[config.mk]
export PLATFORM = ihp-sg13g2
export DESIGN_NAME = data_memory_wait_flat
export DESIGN_NICKNAME = d
export VERILOG_FILES = /design/src/rtl/data_memory_wait_if.sv /design/src/rtl/data_memory_wait.sv /design/src/flat_wrapper.sv
export SDC_FILE = /design/constraint.sdc
export NUM_CORES = 1
export LEC_CHECK = 0
export BUFFER_PORTS_ARGS = -buffer_cell sg13g2_buf_2
export CORE_ASPECT_RATIO = 1.75
export CORE_MARGIN = 24
export CORE_UTILIZATION = 30
export DETAILED_ROUTE_END_ITERATION = 8
export PLACE_DENSITY_LB_ADDON = 0.12
export SYNTH_ARGS = -nofsm -noshare
export SYNTH_HDL_FRONTEND = slang
export SYNTH_SLANG_ARGS = --single-unit
[constraint.sdc]
create_clock -name clk -period 13.48 [get_ports clk]
set_clock_uncertainty 0.05 [all_clocks]
set_input_delay 1.348 -clock clk [delete_from_list [all_inputs] [get_ports clk]]
set_output_delay 1.348 -clock clk [all_outputs]
set_load 0.02 [all_outputs]
[src/rtl/data_memory_wait_if.sv]
// Request/response bundle between the pipeline memory stage and data_memory_wait.
// The pipeline side is the master; the memory block is the slave.
interface data_memory_wait_if #(
    parameter int ADDR_W = 32,
    parameter int WORD_W = 32
);
    logic [ADDR_W-1:0] i_req_addr;
    logic [WORD_W-1:0] i_req_wr_data;
    logic              i_req_wr_en;
    logic [1:0]        i_req_count;
    logic [WORD_W-1:0] o_res_rd_data;
    logic [1:0]        o_res_code;

    modport master (
        output i_req_addr,
        output i_req_wr_data,
        output i_req_wr_en,
        output i_req_count,
        input  o_res_rd_data,
        input  o_res_code
    );

    modport slave (
        input  i_req_addr,
        input  i_req_wr_data,
        input  i_req_wr_en,
        input  i_req_count,
        output o_res_rd_data,
        output o_res_code
    );
endinterface

[src/rtl/data_memory_wait.sv]
// Byte-addressed little-endian word store with sized accesses, programmable wait
// states and a PENDING/DONE/ERROR response code that stalls the pipeline.
module data_memory_wait #(
    parameter int WORD_W         = 32,
    parameter int ADDR_W         = 32,
    parameter int WORD_COUNT     = 16,
    parameter int LATENCY        = 2,
    parameter bit CLEAR_ON_RESET = 1'b1
) (
    input logic clk,
    input logic areset,
    data_memory_wait_if.slave bus
);
    localparam int IDX_W = (WORD_COUNT > 1) ? $clog2(WORD_COUNT) : 1;
    localparam logic [ADDR_W:0] LIMIT = (ADDR_W + 1)'(4 * WORD_COUNT);

    typedef enum logic [1:0] {ST_IDLE, ST_WAIT, ST_RESP} state_t;

    state_t            state_q, state_d;
    logic [3:0]        cnt_q;
    logic [ADDR_W-1:0] addr_q;
    logic [WORD_W-1:0] wdata_q;
    logic              wen_q;
    logic [1:0]        count_q;
    logic              err_q;
    logic [WORD_W-1:0] rd_q;
    logic [1:0]        res_code;

    logic [WORD_W-1:0] mem [0:WORD_COUNT-1];

    logic [ADDR_W-1:0] acc_addr;
    logic [WORD_W-1:0] acc_wdata;
    logic              acc_wen;
    logic [1:0]        acc_count;
    logic              acc_err;
    logic              accept;
    logic              enter_resp;
    logic [IDX_W-1:0]  idx;
    logic [3:0]        byte_en;
    logic [WORD_W-1:0] wr_word;
    logic [WORD_W-1:0] cur_word;
    logic [WORD_W-1:0] rd_word;

    // With LATENCY=0 the access completes on the accepting edge, so the live
    // inputs are used in IDLE and the latched copy everywhere else.
    always_comb begin
        acc_addr  = addr_q;
        acc_wdata = wdata_q;
        acc_wen   = wen_q;
        acc_count = count_q;
        if (state_q == ST_IDLE) begin
            acc_addr  = bus.i_req_addr;
            acc_wdata = bus.i_req_wr_data;
            acc_wen   = bus.i_req_wr_en;
            acc_count = bus.i_req_count;
        end
        acc_err = ((acc_count == 2'd2) && acc_addr[0])
               || ((acc_count == 2'd3) && (acc_addr[1:0] != 2'b00))
               || ({1'b0, acc_addr} >= LIMIT);
        accept  = (state_q == ST_IDLE) && (bus.i_req_count != 2'd0);
        idx     = acc_addr[IDX_W+1:2];
    end

    always_comb begin
        state_d  = state_q;
        res_code = 2'd0;
        case (state_q)
            ST_IDLE: begin
                if (accept) begin
                    state_d = (LATENCY == 0) ? ST_RESP : ST_WAIT;
                end
            end
            ST_WAIT: begin
                res_code = 2'd1;
                if (cnt_q == 4'd1) begin
                    state_d = ST_RESP;
                end
            end
            ST_RESP: begin
                res_code = err_q ? 2'd3 : 2'd2;
                state_d  = ST_IDLE;
            end
            default: state_d = ST_IDLE;
        endcase
        enter_resp = (state_d == ST_RESP) && (state_q != ST_RESP);
    end

    always_comb begin
        byte_en  = 4'b0000;
        wr_word  = acc_wdata;
        cur_word = mem[idx];
        rd_word  = '0;
        case (acc_count)
            2'd1: begin
                byte_en = 4'b0001 << acc_addr[1:0];
                wr_word = {4{acc_wdata[7:0]}};
                rd_word = {24'b0, cur_word[{acc_addr[1:0], 3'b000} +: 8]};
            end
            2'd2: begin
                byte_en = acc_addr[1] ? 4'b1100 : 4'b0011;
                wr_word = {2{acc_wdata[15:0]}};
                rd_word = acc_addr[1] ? {16'b0, cur_word[31:16]} : {16'b0, cur_word[15:0]};
            end
            2'd3: begin
                byte_en = 4'b1111;
                rd_word = cur_word;
            end
            default: begin
                byte_en = 4'b0000;
            end
        endcase
    end

    always_ff @(posedge clk or posedge areset) begin
        if (areset) begin
            state_q <= ST_IDLE;
            cnt_q   <= 4'd0;
            addr_q  <= '0;
            wdata_q <= '0;
            wen_q   <= 1'b0;
            count_q <= 2'd0;
            err_q   <= 1'b0;
            rd_q    <= '0;
        end else begin
            state_q <= state_d;
            if (accept) begin
                addr_q  <= bus.i_req_addr;
                wdata_q <= bus.i_req_wr_data;
                wen_q   <= bus.i_req_wr_en;
                count_q <= bus.i_req_count;
                err_q   <= acc_err;
                cnt_q   <= 4'(LATENCY);
            end else if (state_q == ST_WAIT) begin
                cnt_q <= cnt_q - 4'd1;
            end
            if (enter_resp) begin
                rd_q <= (acc_err || acc_wen) ? '0 : rd_word;
            end
        end
    end

    // Storage only sees the reset when clearing is enabled.
    if (CLEAR_ON_RESET) begin : g_clear
        always_ff @(posedge clk or posedge areset) begin
            if (areset) begin
                for (int w = 0; w < WORD_COUNT; w++) begin
                    mem[w] <= '0;
                end
            end else if (enter_resp && acc_wen && !acc_err) begin
                for (int b = 0; b < 4; b++) begin
                    if (byte_en[b]) begin
                        mem[idx][b*8 +: 8] <= wr_word[b*8 +: 8];
                    end
                end
            end
        end
    end else begin : g_keep
        always_ff @(posedge clk) begin
            if (!areset && enter_resp && acc_wen && !acc_err) begin
                for (int b = 0; b < 4; b++) begin
                    if (byte_en[b]) begin
                        mem[idx][b*8 +: 8] <= wr_word[b*8 +: 8];
                    end
                end
            end
        end
    end

    assign bus.o_res_code    = res_code;
    assign bus.o_res_rd_data = rd_q;
endmodule
[src/flat_wrapper.sv]
// flat-port wrapper written by rule: the top's interface ports become plain ports
module data_memory_wait_flat 
#(
    parameter int WORD_W         = 32,
    parameter int ADDR_W         = 32,
    parameter int WORD_COUNT     = 16,
    parameter int LATENCY        = 2,
    parameter bit CLEAR_ON_RESET = 1'b1
)
  (clk, areset, bus_i_req_addr, bus_i_req_wr_data, bus_i_req_wr_en, bus_i_req_count, bus_o_res_rd_data, bus_o_res_code);
  data_memory_wait_if #(.ADDR_W(ADDR_W), .WORD_W(WORD_W)) bus_i ();
  input logic clk;
  input logic areset;
  input wire logic [$bits(bus_i.i_req_addr)-1:0] bus_i_req_addr;
  input wire logic [$bits(bus_i.i_req_wr_data)-1:0] bus_i_req_wr_data;
  input wire logic [$bits(bus_i.i_req_wr_en)-1:0] bus_i_req_wr_en;
  input wire logic [$bits(bus_i.i_req_count)-1:0] bus_i_req_count;
  output wire logic [$bits(bus_i.o_res_rd_data)-1:0] bus_o_res_rd_data;
  output wire logic [$bits(bus_i.o_res_code)-1:0] bus_o_res_code;
  assign bus_i.i_req_addr = bus_i_req_addr;
  assign bus_i.i_req_wr_data = bus_i_req_wr_data;
  assign bus_i.i_req_wr_en = bus_i_req_wr_en;
  assign bus_i.i_req_count = bus_i_req_count;
  assign bus_o_res_rd_data = bus_i.o_res_rd_data;
  assign bus_o_res_code = bus_i.o_res_code;
  data_memory_wait #(.WORD_W(WORD_W), .ADDR_W(ADDR_W), .WORD_COUNT(WORD_COUNT), .LATENCY(LATENCY), .CLEAR_ON_RESET(CLEAR_ON_RESET)) u_core (.clk(clk), .areset(areset), .bus(bus_i));
endmodule
==> metrics.md, run 1 <==
| Metric | Value |
|---|---|
| GPL Wtd Cong | around 0.50 |
| DP Area | around 54000 um2 |
| DP Worst Slack | 8940 ps |
| Switch share | ~28% |
| Startpoint types | primary input |
| Static Leak | 7930 nW |
| Yosys top cell by area | dfrbpq_1 |
| Via count | 21767 |
| Internal power | between 4 and 5 mW |
| Clock root cell | buf_16 |
| Part of the power in registers | 44.4% |
| Final worst path period share | 30.4% |
| Total Routed Length | 144 mm |
| Cts hold-fix bufs | 0 |
| Top cells by area, synth | dfrbpq_1 (56%), mux2_1 (9.6%), mux4_1 (6.0%) |
| Total clock sinks | around 620 |
| CTS tree | built |
| Die area | around 230000 um2 |
| Synthesized area | 54200 um2 |
| Cells after Synth | ~2700 |
| WP data required | approximately 14000 ps |
| Initial antenna violation count | 0 |
| Crit-path max FO | 8 |
| Yosys warning count | 1 |
| Die Height | 610 um |
| Final hold vios | 0 |
| Seq cells post-synth | just over 600 |
| Worst-Skew Late Latency | 360 ps |
| Port Buf Inserts | 102 |
| All-layer global routing usage | 8.22% |
| # IOs | 103 |
| Synth top area share | 55.8% |
| # nets final | 2981 |
| Core Util, Final | about a third |
| Max-Cap Viols | 0 |
| Vias in the first global route | approximately 22000 |
| Core Rows | about 150 |
| Failing checks | max-fanout violations |
| Max Slew Vio Count | 0 |
| Core area | between 150000 and 200000 um2 |
| Pins over their fanout limit | 1 |
| Vias per cell | around 7.5 |
| Die X | 369 um |
| DRC viols | 0 |
| Setup CP Type | primary input to flop |
| WL/cell | 49.3 um |
| Min-delay worst type | flop to flop |
| Ant. Diodes | 0 |
| Starting DRC count in detailed routing | ~1300 |
| Final HPWL DP | 114 mm |
| Starting Density | 30.2% |
| Clk slew on worst S/H paths | about 30 ps |
| Slew Limit Headroom | between 60% and 70% |
| Synth-to-Final Area Change | 7.81% |
| Post-synth cell types | 35 |
| Final Setup Violations | 0 |
| Num CTS Buffers | 95 |
| Fraction of layout cells with a size suffix above 1 | between 7 and 8% |
| Post-Syn Area per Cell | 20.4 um2 |
| Commonest cells post-synth | dfrbpq_1 (618), nand2_1 (357), mux2_1 (288) |
| Final Non-Filler Cells | 2913 |
| Status | finished with violations |
| Post-CTS Setup Bufs | 0 |
| Clock tree buffer depth | 3 |
| Most instantiated library cell after synthesis | dfrbpq_1 |
| Pwr/cell area | 104 nW/um2 |
| Main synth FF type | dfrbpq_1 |
| Synthesized Nets | ~2700 |
| Post-DRT Antenna Nets | 0 |
| CTS H-tree depth | 4 |
| Final setup TNS | 0 ps |
| WHS | approximately 230 ps |
| Reg-to-reg setup timing slack | ~10000 ps |
| Largest net degree at the start of global routing | 17 |
| Drt first pass iters | 5 |
| Total design power | just over 6 mW |
| P_sw | around 1.7 mW |
| Clock share of power | roughly 27% |
| CP endpoint kind | flop |
| VDD IR-drop max | around 0.0015 V |
| Unrepaired setup endpoints after global routing | false |
| GR Overflow Total | 0 |
| Tapcell Cnt | 0 |
| Non-Filler Cell Area, Final | 58500 um2 |
| Placed cells | approximately 2800 |
| Combinational power share | 28.7% |
| Slew at the pin closest to its max-slew limit | around 850 ps |
| Seq/Total Area, Yosys | between 50% and 60% |
| PnR worst setup slack | roughly 9400 ps |
| Post-layout min period | slightly above 4000 ps |
| Fill count | roughly 11000 |
| Post_cts resized | 0 |
| Max Freq | 244 MHz |
| Worst Path Arrival | roughly 4300 ps |
| First-pass GRT wire length | about 200 mm |
[worst max-delay path, cell delays in order]
cell     delay [ps]
buf_2            90
mux2_1          410
buf_1           460
buf_1           460
buf_1           420
mux4_1          330
a22oi_1         150
nand3_1         200
a22oi_1         130
and4_1          170
a22oi_1          60
[power by group through the flow]
stage	Combinational [mW]	Clock (mW)	Sequential [mW]
after floorplan	1.23	0	2.79
after global placement	1.76	0	2.72
after detailed placement	1.77	0	2.73
after CTS	1.77	1.65	2.71
after global routing	1.90	1.72	2.72
final	1.75	1.64	2.71
[area by class of cell]
type                    count  area (um2)  area share, %
flip-flops and latches    618       30300           51.8
clock buffers              98        4450           7.60
repair buffers            467        3570           6.11
multi-input cells        1692       20000           34.1
inverters                  38         207          0.354
[routing by layer]
layer	vias up	wire, um	global-route usage, %
Metal1	10374	-	-
Metal2	10906	81200	22.0
Metal3	487	56900	11.5
Metal4	0	5560	0.449
Metal5	-	0	0
[logic make-up after synthesis]
| family | after synthesis | synth area share [%] |
|---|---|---|
| XOR/XNOR | 2 | 0.0535 |
| AO/OA/AOI/OAI | 613 | 11.0 |
| flip-flops | 618 | 55.8 |
| buffers and inverters | 349 | 7.36 |
| multiplexers | 374 | 15.6 |
| AND/OR/NAND/NOR | 703 | 10.1 |
[placed cells by master (no fill, tap or decap)]
cell type | synthesis | layout
a221oi_1 | 7 | 7
a22oi_1 | 142 | 142
nor2b_1 | 15 | 15
a21o_1 | 22 | 22
nor2_2 | 8 | 8
and4_1 | 2 | 2
nand4_1 | 7 | 7
xor2_1 | 1 | 1
nor4_1 | 16 | 16
or2_1 | 8 | 8
nor3_2 | 2 | 2
a21oi_1 | 166 | 166
or4_1 | 1 | 1
mux2_1 | 288 | 288
nand2_2 | 2 | 2
and2_1 | 27 | 27
nor3_1 | 5 | 5
buf_2 | 118 | 102
xnor2_1 | 1 | 1
and3_1 | 5 | 5
inv_1 | 38 | 38
buf_16 | 2 | 98
mux4_1 | 85 | 85
nor2_1 | 193 | 193
nand2b_1 | 18 | 18
nand2_1 | 357 | 357
nor2b_2 | 3 | 3
o21ai_1 | 275 | 275
buf_1 | 77 | 365
dfrbpq_1 | 618 | 618
nand3_1 | 34 | 34
a21oi_2 | 1 | 1
mux2_2 | 1 | 1
[worst paths after layout]
check,start,cells past startpoint,to
max reg2reg,u_core.state_q[1],13,u_core.bus.o_res_rd_data[8]
max in group asynchronous,areset,11,u_core.mem[420]
max,bus_i_req_addr[2],11,u_core.bus.o_res_rd_data[5]
min in group asynchronous,areset,2,u_core.addr_q[17]
min,u_core.mem[300],2,u_core.mem[300]
min reg2reg,u_core.mem[300],2,u_core.mem[300]
[registers in the layout, indices dropped and copies added, names as in the netlist]
signal / flops
u_core.err_q: 1
u_core.wdata_q: 32
u_core.cnt_q: 4
u_core.addr_q: 32
u_core.count_q: 2
u_core.mem: 512
u_core.bus.o_res_rd_data: 32
u_core.wen_q: 1
u_core.state_q: 2
No activity file was read; power rests on OpenSTA's default activity.
==> run 2, diff against run 1 <==
clock period = 3.79 ns   (was 13.48 ns; I/O delays follow)
==> run 2 against run 1 <==
The flow still finishes with violations (max-fanout violations). Sequential cell count stayed put. Register-to-register slack worse by 9100 ps. Combinational power grew to 3.7 times the previous value. First-iteration DRC count grew 3.2%. Utilization increased by 0.80 points. Sequential share of layout area down 1.2 points. Total power increased to 3.6 times the previous value.
==> metrics.md, run 2 (synthesis results as in run 1) <==
| Metric | Value |
|---|---|
| Worst-Skew Late Latency | 370 ps (about the same) |
| Final setup TNS | 0 ps (unchanged) |
| Final Setup Violations | 0 (unchanged) |
| Static Leak | 7830 nW (-1.1%) |
| Reg area | 30300 um2 (unchanged) |
| Clock root cell | buf_16 |
| CP endpoint kind | flop |
| Critical path cell sequence | dlygate4sd3_1 > buf_2 > nor4_1 > nand4_1 > nand2_1 > nand4_1 > buf_1 > nand2b_1 > buf_1 > nor2_1 > mux2_1 |
| WL/cell | 47.9 um (-2.8%) |
| Total clock sinks | 618 (unchanged) |
| Footprint of the multi-input gates | 20000 um2 (unchanged) |
| Post-DRT Antenna Nets | 0 (unchanged) |
| Via count | 22017 (+1.1%) |
| Status | finished with violations |
| Crit path max-delay family | simple AND/OR/NAND/NOR gates |
| Failing checks | max-fanout violations |
| Pwr/cell area | 366 nW/um2 (+250%) |
| Die area | 225000 um2 (unchanged) |
| Final Non-Filler Cells | 3017 (+3.6%) |
| Num CTS Buffers | 95 (unchanged) |
| Final HPWL DP | 115 mm (+0.53%) |
| Setup CP Type | primary input to flop |
| Startpoint types | primary input |
| Commonest non-fill, non-tap cell in the layout | dfrbpq_1 |
| Max reg flops | 512 (unchanged) |
| Clock tree buffer depth | 3 (unchanged) |
| Starting DRC count in detailed routing | 1294 (+3.2%) |
| Starting Density | 30.2% (unchanged) |
| Clk slew on worst S/H paths | 20 ps (about the same) |
| Drt first pass iters | 5 (unchanged) |
| Worst Path Arrival | 3250 ps (-1010 ps) |
| Vias per cell | 7.30 (-2.3%) |
| Total Routed Length | 145 mm (+0.65%) |
| First-pass GRT wire length | 204 mm (+1.2%) |
| Fraction of layout cells with a size suffix above 1 | 8.33% (+0.88 points) |
| Crit-path max FO | 8 (unchanged) |
| Max-Cap Viols | 0 (unchanged) |
| Unrepaired setup endpoints after global routing | false |
| Worst Path Buf+Inv | 4 (unchanged) |
| Final worst path period share | roughly four fifths |
| WP data required | 3960 ps (-9680 ps) |
| Post-layout min period | 3080 ps |
| Die X | 369 um (unchanged) |
| Slew Limit Headroom | 68.0% (+2.1 points) |
| CP max stage delay | 510 ps (+50 ps) |
| CTS tree | built |
| Crit path max-delay cell type | nor2_1 |
| # IOs | 103 (unchanged) |
| Largest reg by FF count | u_core.mem |
| All-layer global routing usage | 8.29% (+0.070 points) |
| Slew at the pin closest to its max-slew limit | 801 ps (-52.7 ps) |
| Reg-to-reg setup timing slack | 740 ps (-9090 ps) |
| Largest net degree at the start of global routing | 17 (unchanged) |
| CTS H-tree depth | 4 (unchanged) |
| Port Buf Inserts | 102 (unchanged) |
| Placed cells | 2850 (+1.2%) |
| Initial antenna violation count | 2 (+2) |
| Final hold vios | 0 (unchanged) |
| Fill count | 11450 (+0.53%) |
| Die Height | 610 um (unchanged) |
| Core Rows | 148 (unchanged) |
| Tapcell Cnt | 0 (unchanged) |
| VDD IR-drop max | 0.00550 V (+280%) |
| GR Overflow Total | 0 (unchanged) |
| Max Freq | between 300 and 400 MHz |
| Pins over their fanout limit | 2 (+1) |
| Synth-to-Final Area Change | 10.5% |
| Max Slew Vio Count | 0 (unchanged) |
| Min-delay worst type | primary input to flop |
| Vias in the first global route | 22763 (+1.7%) |
| # nets final | 3080 (+3.3%) |
| DRC viols | 0 (unchanged) |
| GPL Wtd Cong | 0.502 (+0.84%) |
| Most frequent cells in the layout | dfrbpq_1 (618), buf_1 (367), nand2_1 (357) |
| Core area | 180000 um2 (unchanged) |
run 2: layout make-up:
type                       instances  share of cell area [%]
sequential                       618                    50.6
multi-input combinational       1692                    33.3
timing repair buffer             566                    8.30
clock buffer                      98                    7.42
inverter                          38                   0.354
antenna                            5                  0.0454
run 2: metrics by stage:
stage          setup slack [ps]  cell area [um2]  hold WS (ps)  power, mW  utilization [%]
6_report                    708            59900           202       21.9             33.3
5_1_grt                     390            59900          76.6       22.8             33.3
4_1_cts                     699            58800          89.4       22.0             32.7
3_5_place_dp                692            54400           226       16.2             30.3
3_3_place_gp                732            54400           222       16.2             30.3
2_1_floorplan               513            54200           212       14.1                -
run 2: metal layers:
metal	vias up	global-route usage, %	routed length, um
Metal5	-	0.0316	191
Metal4	6	0.641	5790
Metal3	448	11.8	58100
Metal2	10975	21.8	80500
Metal1	10588	-	-
run 2: power by group:
part / switching [mW] / total (mW) / internal, mW
Clock: 2.05 / 5.82 / 3.76
Sequential: 0.186 / 9.62 / 9.44
Combinational: 4.02 / 6.47 / 2.45
run 2: worst paths after layout:
check | end | cells after the start | from
max | u_core.mem[348] | 11 | bus_i_req_addr[10]
min | u_core.wdata_q[17] | 2 | bus_i_req_wr_data[17]
max reg2reg | u_core.bus.o_res_rd_data[7] | 10 | u_core.state_q[0]
min reg2reg | u_core.mem[17] | 2 | u_core.mem[17]
max in group asynchronous | u_core.mem[144] | 7 | areset
min in group asynchronous | u_core.mem[294] | 3 | areset
run 2: what timing repair did:
item / CTS / global route
resized for setup: 0 / 0
setup buffers: 0 / 0
hold buffers: 0 / 64
endpoints found under the hold margin: 0 / 64
setup endpoints to repair: 0 / 0
==> run 3, diff against run 2 <==
clock period = 3.2 ns   (was 3.79 ns; I/O delays follow)
==> run 3 against run 2 <==
The flow still finishes with violations (max-fanout violations). Non-clock buffer count decreased by 6. Sequential share of layout area increased by 0.21 points. Utilization decreased by 0.14 points. Combinational power increased by 19%. Count of clock-buffer cells in the layout unchanged. Die area unchanged. Worst setup slack got worse by 440 ps.
==> metrics.md, run 3 (synthesis results as in run 1) <==
| Metric | Value |
|---|---|
| DRC viols | 0 (unchanged) |
| Static Leak | 7840 nW (+0.11%) |
| Worst r2r src | u_core.state_q[0] |
| Slew at the pin closest to its max-slew limit | 735 ps (-66.6 ps) |
| Fill count | 11452 (+0.017%) |
| Core Util, Final | 33.2% (-0.14 points) |
| Clock tree buffer depth | 3 (unchanged) |
| CP endpoint kind | flop |
| DP Worst Slack | 236 ps (-457 ps) |
| # IOs | 103 (unchanged) |
| Post-DRT Antenna Nets | 0 (unchanged) |
| Hold path start | bus_i_req_wr_data[17] |
| Startpoint types | flop |
| Worst-case reg-to-reg path depth | 11 (+1) |
| GPL Wtd Cong | 0.519 (+3.5%) |
| Metal3 wire len | 57.5 mm (-0.94%) |
| Worst-Skew Late Latency | 360 ps (about the same) |
| WL/cell | 48.0 um (+0.12%) |
| Die X | 369 um (unchanged) |
| Final hold vios | 0 (unchanged) |
| Max reg flops | 512 (unchanged) |
| Max-Cap Viols | 0 (unchanged) |
| Largest net degree at the start of global routing | 17 (unchanged) |
| Final Non-Filler Cells | 3006 (-0.36%) |
| Min-delay worst type | primary input to flop |
| Fraction of layout cells with a size suffix above 1 | 9.48% (+1.1 points) |
| WHS | 124 ps (-77.8 ps) |
| CTS H-tree depth | 4 (unchanged) |
| Pins over their fanout limit | 1 (-1) |
| Endpoint, Worst Hold | u_core.wdata_q[17] |
| Commonest non-fill, non-tap cell in the layout | dfrbpq_1 |
| Metal4 WL | 5.24 mm (-9.4%) |
| Metal2 wire length | 81.2 mm (+0.77%) |
| Hold Path Cell Cnt | 2 (unchanged) |
| Slew Limit Headroom | 70.7% (+2.7 points) |
| First-pass GRT wire length | 203 mm (-0.26%) |
| Placed cells | 2890 (+1.4%) |
| Ant. Diodes | 0 (-5) |
| Max Slew Vio Count | 0 (unchanged) |
| PnR worst setup slack | 270 ps (-438 ps) |
| Drt first pass iters | 5 (unchanged) |
| All-layer global routing usage | 8.25% (-0.038 points) |
| Status | finished with violations |
| Final worst path period share | between 90% and 100% |
| DP Area | 54900 um2 (+0.97%) |
| VDD IR-drop max | 0.00708 V (+29%) |
| CTS tree | built |
| Post-layout min period | slightly below 3000 ps |
| Vias in the first global route | 22850 (+0.38%) |
| Port Buf Inserts | 102 (unchanged) |
| Vias per cell | 7.36 (+0.86%) |
| Final setup TNS | 0 ps (unchanged) |
| Crit-path max FO | 8 (unchanged) |
| # nets final | 3074 (-0.19%) |
| Reg-to-reg setup timing slack | 270 ps (-470 ps) |
| End of the worst register-to-register path | u_core.bus.o_res_rd_data[6] |
| Starting Density | 30.2% (unchanged) |
| Final HPWL DP | 115 mm (about the same) |
| Tapcell Cnt | 0 (unchanged) |
| Unrepaired setup endpoints after global routing | false |
| Clk slew on worst S/H paths | 30 ps (about the same) |
| Total Routed Length | 144 mm (-0.25%) |
| Initial antenna violation count | 1 (-1) |
| Setup CP Type | flop to flop |
| Via count | 22126 (+0.50%) |
| Post-CTS Setup Bufs | 0 (unchanged) |
| Core Rows | 148 (unchanged) |
| Die Height | 610 um (unchanged) |
| GR Overflow Total | 0 (unchanged) |
| Core area | 180000 um2 (unchanged) |
| Non-Filler Cell Area, Final | 59600 um2 (-0.42%) |
| Synth-to-Final Area Change | 9.99% |
| Max Freq | between 300 and 400 MHz |
| Failing checks | max-fanout violations |
| Die area | 225000 um2 (unchanged) |
| Starting DRC count in detailed routing | 1342 (+3.7%) |
| Final Setup Violations | 0 (unchanged) |
| WP data required | 3380 ps (-580 ps) |
| Clock root cell | buf_16 |
| Total design power | 26.0 mW (+19%) |
| Total clock sinks | 618 (unchanged) |
| Most frequent cells in the layout | dfrbpq_1 (618), buf_1 (373), nand2_1 (357) |
| Num CTS Buffers | 95 (unchanged) |
| Largest reg by FF count | u_core.mem |
| Pwr/cell area | 436 nW/um2 (+19%) |
| Worst Path Arrival | 3110 ps (-140 ps) |
[run 3: cell count changes in the layout (fill, tap and decap cells not counted), sizes merged]
| cell | delta |
|---|---|
| dlygate4sd3 | -46 |
| buf | +40 |
| antennanp | -5 |
[run 3: critical path, stage by stage, from the launching register on]
cell      delay (ps)
dfrbpq_1         230
or2_1            240
buf_1            250
mux2_1           480
buf_8            210
buf_4            150
mux4_1           320
a22oi_1          130
nand2_1          220
a21o_1           190
a221oi_1         210
o21ai_1           90
[run 3: per-layer routing]
layer	global-route usage, %	vias to the layer above	share of wire (%)
Metal4	0.306	10	3.6
Metal3	11.7	489	40
Metal5	0.0542	-	0.21
Metal2	22.0	11065	56
Metal1	-	10562	-
[run 3: what timing repair did]
action,CTS,global route
gates resized for setup,0,0
setup endpoints to repair,0,0
hold endpoints to repair,0,18
hold buffers,0,18
[run 3: cell type report]
class	instances	area [um2]	share of cell area, %
inverter	38	220	0.368
timing repair buffer	560	4740	7.95
clock buffer	98	4450	7.45
sequential	618	30300	50.8
multi-input combinational	1692	20000	33.5
[run 3: worst max path at each step]
stage / startpoint / end / slack (ps) / depth (start not counted)
after floorplan: areset / u_core.addr_q[0] / 1270 / 1
after global placement: u_core.state_q[0] / u_core.bus.o_res_rd_data[6] / 280 / 11
after detailed placement: u_core.state_q[0] / u_core.bus.o_res_rd_data[6] / 240 / 11
after CTS: u_core.state_q[0] / u_core.bus.o_res_rd_data[6] / 250 / 11
after global routing: u_core.state_q[0] / u_core.mem[187] / 20 / 11
final: u_core.state_q[0] / u_core.bus.o_res_rd_data[6] / 270 / 11
[run 3: power breakdown]
group | switching, mW | total (mW) | internal, mW
clock | 2.43 | 6.89 | 4.45
sequential | 0.219 | 11.4 | 11.2
combinational | 4.76 | 7.72 | 2.96
